[src/rtl/fetch_pkg.sv]
// Shared definitions for the instruction fetch sequencer: FSM encoding, entry layout and helpers.
package fetch_pkg;

  localparam int unsigned WORD_BYTES   = 4;
  localparam int unsigned ENTRY_ADDR_W = 32;
  localparam int unsigned ENTRY_DATA_W = 32;

  typedef enum logic [1:0] {
    ST_IDLE  = 2'd0,
    ST_RUN   = 2'd1,
    ST_FLUSH = 2'd2
  } fetch_state_e;

  typedef struct packed {
    logic [ENTRY_ADDR_W-1:0] pc;
    logic [ENTRY_DATA_W-1:0] instr;
  } fetch_entry_t;

  function automatic logic [31:0] sat_add32(input logic [31:0] a, input logic [31:0] b);
    logic [32:0] sum;
    sum = {1'b0, a} + {1'b0, b};
    return sum[32] ? 32'hFFFF_FFFF : sum[31:0];
  endfunction

endpackage

[src/rtl/fetch_chk.sv]
// Simulation checks on the fetch sequencer's FIFO and drop bookkeeping.
module fetch_chk #(
  parameter int unsigned CNT_W = 3
) (
  input logic             clk,
  input logic             rst,
  input logic             push,
  input logic             pop,
  input logic             full,
  input logic             empty,
  input logic             discard,
  input logic [CNT_W-1:0] drop
);

  a_push_when_full: assert property (@(posedge clk) disable iff (!rst) !(push && full));
  a_pop_when_empty: assert property (@(posedge clk) disable iff (!rst) !(pop && empty));
  a_drop_underflow: assert property (@(posedge clk) disable iff (!rst) !(discard && (drop == CNT_W'(0))));

endmodule

[src/rtl/fetch_fifo.sv]
// Prefetch queue of fetch_entry_t with occupancy count and a head read straight from storage.
module fetch_fifo
  import fetch_pkg::*;
#(
  parameter int unsigned DEPTH = 4
) (
  input  logic                     clk,
  input  logic                     rst,
  input  logic                     push,
  input  fetch_entry_t             push_data,
  input  logic                     pop,
  input  logic                     flush,
  output fetch_entry_t             head,
  output logic [$clog2(DEPTH):0]   count,
  output logic                     full,
  output logic                     empty
);

  localparam int unsigned PTR_W = $clog2(DEPTH);
  localparam int unsigned CNT_W = $clog2(DEPTH) + 1;

  fetch_entry_t     mem_r [DEPTH];
  logic [PTR_W-1:0] wr_ptr_r;
  logic [PTR_W-1:0] rd_ptr_r;
  logic [CNT_W-1:0] count_r;

  // Storage, pointers and occupancy; a flush empties the queue and wins over a coincident push.
  always_ff @(posedge clk or negedge rst) begin
    if (!rst) begin
      mem_r    <= '{default: '0};
      wr_ptr_r <= '0;
      rd_ptr_r <= '0;
      count_r  <= '0;
    end else if (flush) begin
      wr_ptr_r <= '0;
      rd_ptr_r <= '0;
      count_r  <= '0;
    end else begin
      if (push) begin
        mem_r[wr_ptr_r] <= push_data;
        wr_ptr_r        <= wr_ptr_r + PTR_W'(1);
      end
      if (pop) begin
        rd_ptr_r <= rd_ptr_r + PTR_W'(1);
      end
      case ({push, pop})
        2'b10:   count_r <= count_r + CNT_W'(1);
        2'b01:   count_r <= count_r - CNT_W'(1);
        default: count_r <= count_r;
      endcase
    end
  end

  assign head  = mem_r[rd_ptr_r];
  assign count = count_r;
  assign empty = (count_r == CNT_W'(0));
  assign full  = (count_r == CNT_W'(DEPTH));

endmodule

[src/rtl/inst_fetch_ctrl.sv]
// Instruction fetch sequencer: credit-limited reads, prefetch FIFO, branch flush of stale reads.
// Optional FETCH_PERF_EN adds saturating fetched/dropped performance counters.
module inst_fetch_ctrl
  import fetch_pkg::*;
#(
  parameter int unsigned       ADDR_W     = 32,
  parameter int unsigned       DATA_W     = 32,
  parameter int unsigned       FIFO_DEPTH = 4,
  parameter int unsigned       MEM_LAT    = 1,
  parameter logic [ADDR_W-1:0] RESET_PC   = '0
) (
  input  logic              clk,
  input  logic              rst,
  input  logic              freeze,
  input  logic              branch_taken,
  input  logic [ADDR_W-1:0] branch_addr,
  output logic              mem_req,
  output logic [ADDR_W-1:0] mem_addr,
  input  logic              mem_rvalid,
  input  logic [DATA_W-1:0] mem_rdata,
  output logic              if_valid,
  input  logic              if_ready,
  output logic [DATA_W-1:0] if_instr,
`ifdef FETCH_PERF_EN
  output logic [31:0]       perf_fetched,
  output logic [31:0]       perf_dropped,
`endif
  output logic [ADDR_W-1:0] if_pc
);

  localparam int unsigned CNT_W = $clog2(FIFO_DEPTH) + 1;
  localparam int unsigned SR_W  = MEM_LAT * ADDR_W;

  fetch_state_e      state_r, state_nxt_s;
  logic [ADDR_W-1:0] fetch_pc_r, fetch_pc_nxt_s;
  logic [CNT_W-1:0]  inflight_r, inflight_nxt_s;
  logic [CNT_W-1:0]  drop_r, drop_nxt_s;
  logic [CNT_W-1:0]  inflight_left_s, fifo_count_s;
  logic [SR_W-1:0]   addr_sr_r;
  logic              resp_s, discard_s, push_s, pop_s, issue_s;
  logic              fifo_full_s, fifo_empty_s;
  fetch_entry_t      push_entry_s, head_s;

  // Responses only count while reads are outstanding, so stale returns after reset vanish.
  assign resp_s          = mem_rvalid && (inflight_r != CNT_W'(0));
  assign discard_s       = resp_s && (drop_r != CNT_W'(0));
  assign push_s          = resp_s && !discard_s;
  assign pop_s           = if_valid && if_ready;
  assign inflight_left_s = inflight_r - CNT_W'(resp_s);
  assign issue_s         = (state_r == ST_RUN) && !freeze && !branch_taken &&
                           (({1'b0, fifo_count_s} + {1'b0, inflight_r}) < (CNT_W+1)'(FIFO_DEPTH));

  // Next state, next fetch PC and outstanding/drop bookkeeping.
  always_comb begin
    state_nxt_s    = state_r;
    fetch_pc_nxt_s = fetch_pc_r;
    inflight_nxt_s = inflight_r;
    drop_nxt_s     = drop_r;
    case ({issue_s, resp_s})
      2'b10:   inflight_nxt_s = inflight_r + CNT_W'(1);
      2'b01:   inflight_nxt_s = inflight_r - CNT_W'(1);
      default: inflight_nxt_s = inflight_r;
    endcase
    if (branch_taken) begin
      fetch_pc_nxt_s = {branch_addr[ADDR_W-1:2], 2'b00};
    end else if (issue_s) begin
      fetch_pc_nxt_s = fetch_pc_r + ADDR_W'(WORD_BYTES);
    end else begin
      fetch_pc_nxt_s = fetch_pc_r;
    end
    case (state_r)
      ST_IDLE: begin
        state_nxt_s = ST_RUN;
        drop_nxt_s  = drop_r;
      end
      ST_RUN: begin
        if (branch_taken && (inflight_left_s != CNT_W'(0))) begin
          state_nxt_s = ST_FLUSH;
          drop_nxt_s  = inflight_left_s;
        end else begin
          state_nxt_s = ST_RUN;
          drop_nxt_s  = drop_r;
        end
      end
      ST_FLUSH: begin
        drop_nxt_s = drop_r - CNT_W'(discard_s);
        if (drop_nxt_s == CNT_W'(0)) begin
          state_nxt_s = ST_RUN;
        end else begin
          state_nxt_s = ST_FLUSH;
        end
      end
      default: begin
        state_nxt_s = ST_IDLE;
        drop_nxt_s  = CNT_W'(0);
      end
    endcase
  end

  // Sequencer state registers.
  always_ff @(posedge clk or negedge rst) begin
    if (!rst) begin
      state_r    <= ST_IDLE;
      fetch_pc_r <= RESET_PC;
      inflight_r <= '0;
      drop_r     <= '0;
    end else begin
      state_r    <= state_nxt_s;
      fetch_pc_r <= fetch_pc_nxt_s;
      inflight_r <= inflight_nxt_s;
      drop_r     <= drop_nxt_s;
    end
  end

  // Request addresses delayed by the memory latency so each response finds its own PC on top.
  always_ff @(posedge clk or negedge rst) begin
    if (!rst) begin
      addr_sr_r <= '0;
    end else begin
      addr_sr_r <= (addr_sr_r << ADDR_W) | SR_W'(fetch_pc_r);
    end
  end

  assign push_entry_s = '{pc: addr_sr_r[SR_W-1 -: ADDR_W], instr: mem_rdata};

  fetch_fifo #(
    .DEPTH(FIFO_DEPTH)
  ) u_fifo (
    .clk      (clk),
    .rst      (rst),
    .push     (push_s),
    .push_data(push_entry_s),
    .pop      (pop_s),
    .flush    (branch_taken),
    .head     (head_s),
    .count    (fifo_count_s),
    .full     (fifo_full_s),
    .empty    (fifo_empty_s)
  );

  fetch_chk #(
    .CNT_W(CNT_W)
  ) u_chk (
    .clk    (clk),
    .rst    (rst),
    .push   (push_s),
    .pop    (pop_s),
    .full   (fifo_full_s),
    .empty  (fifo_empty_s),
    .discard(discard_s),
    .drop   (drop_r)
  );

  assign mem_req  = issue_s;
  assign mem_addr = fetch_pc_r;
  assign if_valid = !fifo_empty_s;
  assign if_instr = head_s.instr;
  assign if_pc    = head_s.pc;

`ifdef FETCH_PERF_EN
  logic [31:0]  perf_fetched_r, perf_dropped_r;
  logic [CNT_W:0] flushed_s;

  // Entries lost to a redirect include a same-cycle push but not a same-cycle pop.
  assign flushed_s = branch_taken ?
                     ({1'b0, fifo_count_s} - (CNT_W+1)'(pop_s) + (CNT_W+1)'(push_s)) : (CNT_W+1)'(0);

  // Saturating performance counters.
  always_ff @(posedge clk or negedge rst) begin
    if (!rst) begin
      perf_fetched_r <= 32'd0;
      perf_dropped_r <= 32'd0;
    end else begin
      perf_fetched_r <= sat_add32(perf_fetched_r, 32'(push_s));
      perf_dropped_r <= sat_add32(perf_dropped_r, 32'(flushed_s) + 32'(discard_s));
    end
  end

  assign perf_fetched = perf_fetched_r;
  assign perf_dropped = perf_dropped_r;
`endif

endmodule
[config.mk]
export PLATFORM = asap7
export DESIGN_NAME = inst_fetch_ctrl
export DESIGN_NICKNAME = d
export VERILOG_FILES = /design/src/rtl/fetch_pkg.sv /design/src/rtl/fetch_chk.sv /design/src/rtl/fetch_fifo.sv /design/src/rtl/inst_fetch_ctrl.sv
export SDC_FILE = /design/constraint.sdc
export NUM_CORES = 1
export LEC_CHECK = 0
export ABC_AREA = 1
export BUFFER_PORTS_ARGS = -buffer_cell BUFx2_ASAP7_75t_R
export CAP_MARGIN = 20
export CORE_MARGIN = 2.5
export CORE_UTILIZATION = 40
export CORNER = BC
export DETAILED_ROUTE_END_ITERATION = 8
export SLEW_MARGIN = 20
export SYNTH_ARGS = -nofsm -noshare
export SYNTH_HDL_FRONTEND = slang
export SYNTH_HIERARCHICAL = 1
export SYNTH_MINIMUM_KEEP_SIZE = 0
export SYNTH_SLANG_ARGS = --single-unit
[constraint.sdc]
# times in ps, capacitances in fF
create_clock -name clk -period 309 [get_ports clk]
set_input_delay 92.7 -clock clk [delete_from_list [all_inputs] [get_ports clk]]
set_output_delay 92.7 -clock clk [all_outputs]
set_load 5 [all_outputs]
==> results.ini, run 1 <==
[sta]
min_period_ps = 334
rsz0062_at_grt = yes
worstMarginPinSlew_ps = 223
finalClockSkew_ps = 7.84
hold_violations = 0
drv_slew = 0
final.setup.worst_slack_ps = -25.0
fin_crit_sh_pct = 108
max_freq_ghz = 2.99
final-setup-viol-count = 64
slew_headroom_pct = 30.2
fin_setup_tns_ps = -1170

[floorplanning]
die_x_um = 30.1
die_y_um = 30.1
rows = 92
start_util_pct = 40.5
core_area_um2 = 621
io_pins = 168
die-area_um2 = 904

[global_route]
busiest_layer = M2
grt_max_degree = 70
track_usage_pct = 7.57
m3_usage_pct = 15.3
grt_pass1_wl_um = 8870
gr-usage-m4_pct = 2.36
grt_overflow = 0
grt_pass1_vias = 15300
m2_usage_pct = 18.0

[setup_path]
worst-setup-path-type = reg2out
end_kind = output pin
crit_start = u_fifo/rd_ptr_r[0]
cp.arrival_ps = 241
ff2ff_path_depth = 12
endpoint = if_pc[28]
r2r-start = inflight_r[0]
r2r_end = u_fifo/mem_r[158]
r2r_slack_ps = 35
start_kind = flip-flop
worst-path-max-fanout = 9
cp.required_ps = 216

[clocking]
cts.path.max_buffers = 3
htree_levels = 1
cts_hold_buf = 0
cts.clk_slew.worst_paths_ps = 13
cts_buffers = 19
cts_root_buffer = BUFx8
clk_latency_ps = 70
cts_num_sinks = 331
cts_tree = built

[routing]
routed-wl-m4_um = 516
via_per_inst = 7.07
drc = 0
drtAntennaViolNets = 0
dr.pass1.iters = 4
wl_m3_um = 2910
vias = 16800
wl_per_cell_um = 2.49
drt-total-wl_um = 5920
drt_iter0_markers = 319
wl_m2_um = 2330

[yosys]
synthCells = 1662
yosys_warnings = 33
synth.avg_cell_area_um2 = 0.151
syn_area_um2 = 251

[placed_design]
place_congestion = 0.546
dpl.hpwl_um = 3930
portBuffers = 163
placed_cell_area_um2 = 281
pre_cts_slack_ps = 7.65

[finish]
design_area_um2 = 296
n_fill_cell = 3169
n_antenna_cell = 0
nNetsFinal = 2253
drive_gt1_share_pct = 23.2
syn_to_final_growth_pct = 17.7

[pwr]
p_per_area_nw_per_um2 = 22300
leakage_nw = 172
peakVddDrop_mv = 6.40

[outcome]
status = finished, violations left
violations = setup timing

[hold_path]
hp-class = in2async

[job]
cap_violations = 0

[final cells by class]
type / instances / area, um^2 / area share (%)
clock buffers: 25 / 6.52 / 2.20
clock inverters: 9 / 1.05 / 0.355
inverters: 95 / 4.42 / 1.49
multi-input cells: 1121 / 110 / 37.3
flip-flops and latches: 331 / 125 / 42.4
well taps: 184 / 5.37 / 1.81
tie cells: 341 / 14.9 / 5.04
repair buffers: 272 / 27.6 / 9.35
repair inverters: 2 / 0.175 / 0.0591
[through the flow]
step	power [mW]	hold WS, ps	util [%]	cells
detailed placement	5.14	37.5	45.2	2305
global placement	5.12	37.0	45.2	2305
global route	6.82	18.1	47.6	2380
finish	6.60	21.0	47.6	2380
floorplan	4.53	36.1	-	2000
CTS	6.56	19.4	47.3	2365
[worst max-delay path: stages, from the launching register on]
cell and delay [ps]:
DFFASRHQNx1 47, BUFx6f 21, BUFx6f 15, BUFx16f 16, AO21x1 15, AO21x1 17
NAND2x1 15, BUFx3 20
[flip-flops by register name, summed over array words and instances (netlist names)]
signal	cells
addr_sr_r	30
drop_r	3
inflight_r	3
mem_addr	30
state_r	2
u_fifo/count	3
u_fifo/mem_r	256
u_fifo/rd_ptr_r	2
u_fifo/wr_ptr_r	2
[metal layers]
metal | vias to the layer above | share of wire, %
M1 | 6155 | -
M2 | 9737 | 39
M3 | 815 | 49
M4 | 126 | 8.7
M5 | 2 | 2.8
M6 | 0 | 0
M7 | - | 0
[how the worst min path moves through the flow]
stage                                 start                end  slack [ps]  depth (start not counted)
final                                   rst  u_fifo/mem_r[141]          21                          1
after global routing                    rst  u_fifo/mem_r[141]          18                          1
after CTS                               rst  u_fifo/mem_r[141]          19                          1
after detailed placement    u_fifo/mem_r[3]    u_fifo/mem_r[3]          38                          1
after global placement      u_fifo/mem_r[4]    u_fifo/mem_r[4]          37                          1
after floorplan           u_fifo/mem_r[145]  u_fifo/mem_r[145]          36                          1
[power breakdown]
group | leakage (nW) | total (mW) | switching [mW] | internal (mW)
registers | 41.6 | 2.31 | 0.284 | 2.03
clock network | 7.06 | 1.20 | 0.595 | 0.609
logic | 124 | 3.08 | 1.66 | 1.42
[cells in the final DEF (no fill, tap or decap), drive strengths merged]
master	count
AND2	15
AND3	7
AO21	271
AO31	1
AOI21	8
AOI22	27
BUF	297
CKINVDC	1
DFFASRHQN	331
INV	105
NAND2	386
NAND3	8
NOR2	67
NOR3	1
OA21	134
OA211	2
OAI21	171
OR2	2
OR3	1
OR4	3
TIEHI	331
TIELO	10
XNOR2	1
XOR2	16
[repair_timing]
item,4_1_cts,5_1_grt
gates cloned,10,7
pin swaps,38,12
setup endpoints to repair,65,65
resized for setup,107,8
setup buffers,16,8
Power figures use the tool's default switching activity.
==> inputs of run 2 (changes only) <==
Settings changed: CORE_UTILIZATION 40 to 35, RECOVER_POWER set to 100.
==> results.ini, run 2 (same netlist as run 1, synthesis figures left out) <==
[outcome]
status = finished, violations left
violations = setup timing

[routing]
drt-total-wl_um = 6140
dr.pass1.iters = 4
via_per_inst = 6.98
drt_iter0_markers = 338
wl_per_cell_um = 2.51
drtAntennaViolNets = 0
drc = 0
wl_m3_um = 2990
vias = 17100
routed-wl-m4_um = 530
wl_m2_um = 2430

[finish]
instances_no_fill = 2446
drive_gt1_share_pct = 22.9
largest_register_ffs = 256
design_area_um2 = 297
final_cell_mix = 376 x NAND2x1, 331 x DFFASRHQNx1, 331 x TIEHIx1
final_common_cell = NAND2x1
nNetsFinal = 2256
n_antenna_cell = 0
top_register = u_fifo/mem_r
post-route-util_pct = 41.9
syn_to_final_growth_pct = 18.1

[sta]
min_period_ps = 342
hold_violations = 0
worstMarginPinSlew_ps = 289
slew_headroom_pct = 9.68
drv_slew = 0
fin_crit_sh_pct = 111
rsz0062_at_grt = yes
whs_ps = 33.3
final-setup-viol-count = 72
finalClockSkew_ps = 7.44
max_freq_ghz = 2.92
final.setup.worst_slack_ps = -32.9
fin_setup_tns_ps = -1710

[floorplanning]
die_x_um = 31.8
die-area_um2 = 1010
core_area_um2 = 707
rows = 98
die_y_um = 31.8
start_util_pct = 35.5
io_pins = 168

[job]
cap_violations = 0

[clocking]
cts_tree = built
cts.clk_slew.worst_paths_ps = 15
cts_num_sinks = 331
cts_hold_buf = 0
cts_root_buffer = BUFx8
cts.path.max_buffers = 3
clk_latency_ps = 71
cts_buffers = 20
htree_levels = 1

[global_route]
grt_pass1_vias = 15400
grt_max_degree = 84
grt_pass1_wl_um = 9170
grt_overflow = 0
track_usage_pct = 7.08

[placed_design]
dpl.hpwl_um = 3960
pre_cts_slack_ps = 1.74
place_congestion = 0.550
portBuffers = 163
dp.cells = 2370
placed_cell_area_um2 = 283

[pwr]
p_total_mw = 6.72
p_per_area_nw_per_um2 = 22700
peakVddDrop_mv = 8.91
leakage_nw = 171

[setup_path]
cp.arrival_ps = 249
r2r-start = inflight_r[0]
cp.required_ps = 216
worst-path-max-fanout = 24
start_kind = flip-flop
worst-setup-path-type = reg2out
end_kind = output pin
crit_start = u_fifo/rd_ptr_r[0]

[hold_path]
min_from = branch_addr[22]
hp-class = in2reg

## run 2: critical path, cell delays in order (launching register included)
cell         delay (ps)
DFFASRHQNx1          44
BUFx3                24
INVx6                12
BUFx12f              18
AO21x1               21
AO21x1               17
NAND2x1               9
BUFx3                17
## run 2: final cells by class
class | count | area, um^2
Fill cell | 3534 | 411
Sequential cell | 331 | 125
Multi-Input combinational cell | 1121 | 110
Timing Repair Buffer | 273 | 26.2
Tie cell | 341 | 14.9
Clock buffer | 30 | 7.80
Tap cell | 246 | 7.17
Inverter | 95 | 4.30
Clock inverter | 6 | 0.714
Timing Repair inverter | 3 | 0.204
## run 2: worst paths after layout
path | slack, ps | depth (start not counted) | endpoint
setup / recovery | -33 | 7 | if_instr[19]
hold / removal | 33 | 3 | mem_addr[22]
setup reg to reg | -13 | 12 | u_fifo/mem_r[26]
hold reg to reg | 37 | 1 | u_fifo/mem_r[142]
max in group asynchronous | 50 | 2 | mem_addr[8]
min in group asynchronous | 64 | 1 | u_fifo/mem_r[74]
## run 2: per-layer routing
metal	vias to the layer above	track usage (%)	part of all wire [%]
M7	-	0	0
M6	0	0	0
M5	0	1.42	3.1
M4	127	1.83	8.6
M3	850	14.4	49
M2	9931	16.7	40
M1	6162	-	-
## run 2: power by group
part / switching [mW] / leakage, nW / internal [mW]
Sequential: 0.285 / 41.6 / 2.03
Combinational: 1.67 / 121 / 1.42
Clock: 0.600 / 8.09 / 0.717
## run 2: timing repair
action,in CTS,in global routing
setup buffers,17,4
gates resized for setup,98,5
pin swaps,59,13
endpoints found under the setup margin,65,65
cloned,16,3
==> inputs of run 3 (changes only) <==
Settings changed: CORE_MARGIN 2.5 to not set, PLACE_DENSITY_LB_ADDON set to 0.05.
==> results.ini, run 3 (same netlist as run 1, synthesis figures left out) <==
[routing]
via_per_inst = 6.86
vias = 16500
routed-wl-m4_um = 334
drt-total-wl_um = 6100
wl_m2_um = 2750
wl_m3_um = 2900
drc = 0
drt_iter0_markers = 264
drtAntennaViolNets = 0
wl_per_cell_um = 2.53
dr.pass1.iters = 4

[floorplanning]
start_util_pct = 35.5
io_pins = 168
rows = 98
die-area_um2 = 829
die_y_um = 28.8
core_area_um2 = 707
die_x_um = 28.8

[sta]
worstMarginPinSlew_ps = 203
max_freq_ghz = 2.97
min_period_ps = 337
final-setup-viol-count = 104
rsz0062_at_grt = yes
finalClockSkew_ps = 9.09
hold_violations = 0
whs_ps = 31.1
fin_crit_sh_pct = 109
drv_slew = 0
final.setup.worst_slack_ps = -27.7
slew_headroom_pct = 36.5
fin_setup_tns_ps = -1894

[global_route]
track_usage_pct = 8.76
grt_max_degree = 73
grt_overflow = 0
grt_pass1_vias = 15300
grt_pass1_wl_um = 9200

[setup_path]
crit_start = inflight_r[0]
cp.required_ps = 361
r2r-start = inflight_r[0]
start_kind = flip-flop
end_kind = flip-flop
worst-setup-path-type = reg2reg
worst-path-max-fanout = 72
cp.arrival_ps = 389

[finish]
design_area_um2 = 295
nNetsFinal = 2221
final_common_cell = NAND2x1
syn_to_final_growth_pct = 17.2
top_register = u_fifo/mem_r
final_cell_mix = 375 x NAND2x1, 331 x DFFASRHQNx1, 331 x TIEHIx1
instances_no_fill = 2411
n_antenna_cell = 0
largest_register_ffs = 256
post-route-util_pct = 41.7
drive_gt1_share_pct = 21.6

[clocking]
cts.path.max_buffers = 3
cts.clk_slew.worst_paths_ps = 16
cts_root_buffer = BUFx8
cts_tree = built
cts_buffers = 20
htree_levels = 1
clk_latency_ps = 72
cts_num_sinks = 331

[pwr]
p_per_area_nw_per_um2 = 22900
p_total_mw = 6.75
peakVddDrop_mv = 8.69
leakage_nw = 167

[outcome]
status = finished, violations left
violations = setup timing

[placed_design]
portBuffers = 163
pre_cts_slack_ps = 8.39
dp.cells = 2340
place_congestion = 0.547
dpl.hpwl_um = 3680
placed_cell_area_um2 = 282

[hold_path]
min_from = branch_addr[10]
hp-class = in2reg

[job]
cap_violations = 0

[run 3: layer usage]
layer / global-route usage, % / part of all wire (%)
M7: 0 / 0
M6: 0 / 0
M3: 17.2 / 48
M4: 1.69 / 5.5
M2: 22.8 / 45
M5: 1.22 / 1.9
[run 3: what timing repair did]
action / in CTS / in global routing
setup buffers: 18 / 3
cloned: 14 / 1
endpoints found under the setup margin: 65 / 65
pin swaps: 29 / 9
resized for setup: 88 / 10
hold buffers: 0 / 0
[run 3: area by class of cell]
type / count / area [um^2]
clock buffers: 28 / 7.87
tie cells: 341 / 14.9
inverters: 95 / 4.24
repair buffers: 241 / 23.7
flip-flops and latches: 331 / 125
multi-input cells: 1121 / 110
fillers: 3678 / 413
well taps: 246 / 7.17
clock inverters: 8 / 1.22
[run 3: where the power goes]
group	internal (mW)	total, mW	switching, mW
clock network	0.741	1.37	0.624
logic	1.42	3.07	1.65
registers	2.03	2.32	0.284
[run 3: critical path, stage by stage, from the launching register on]
cell	delay [ps]
DFFASRHQNx1	43
BUFx2	23
NAND2x1	19
OAI21x1	12
NOR2x1	11
AND2x2	22
INVx1	15
NOR2x1	22
NAND2x1	12
BUFx5	34
NAND2x1	28
OA21x2	19
[run 3: path summary, 6_finish.rpt]
path	to	slack (ps)	depth (start not counted)
max reg2reg	u_fifo/mem_r[90]	-28	11
min	mem_addr[10]	31	3
max in group asynchronous	u_fifo/mem_r[154]	99	2
min reg2reg	u_fifo/mem_r[43]	37	1
min in group asynchronous	u_fifo/mem_r[229]	55	1
max	u_fifo/mem_r[90]	-28	11
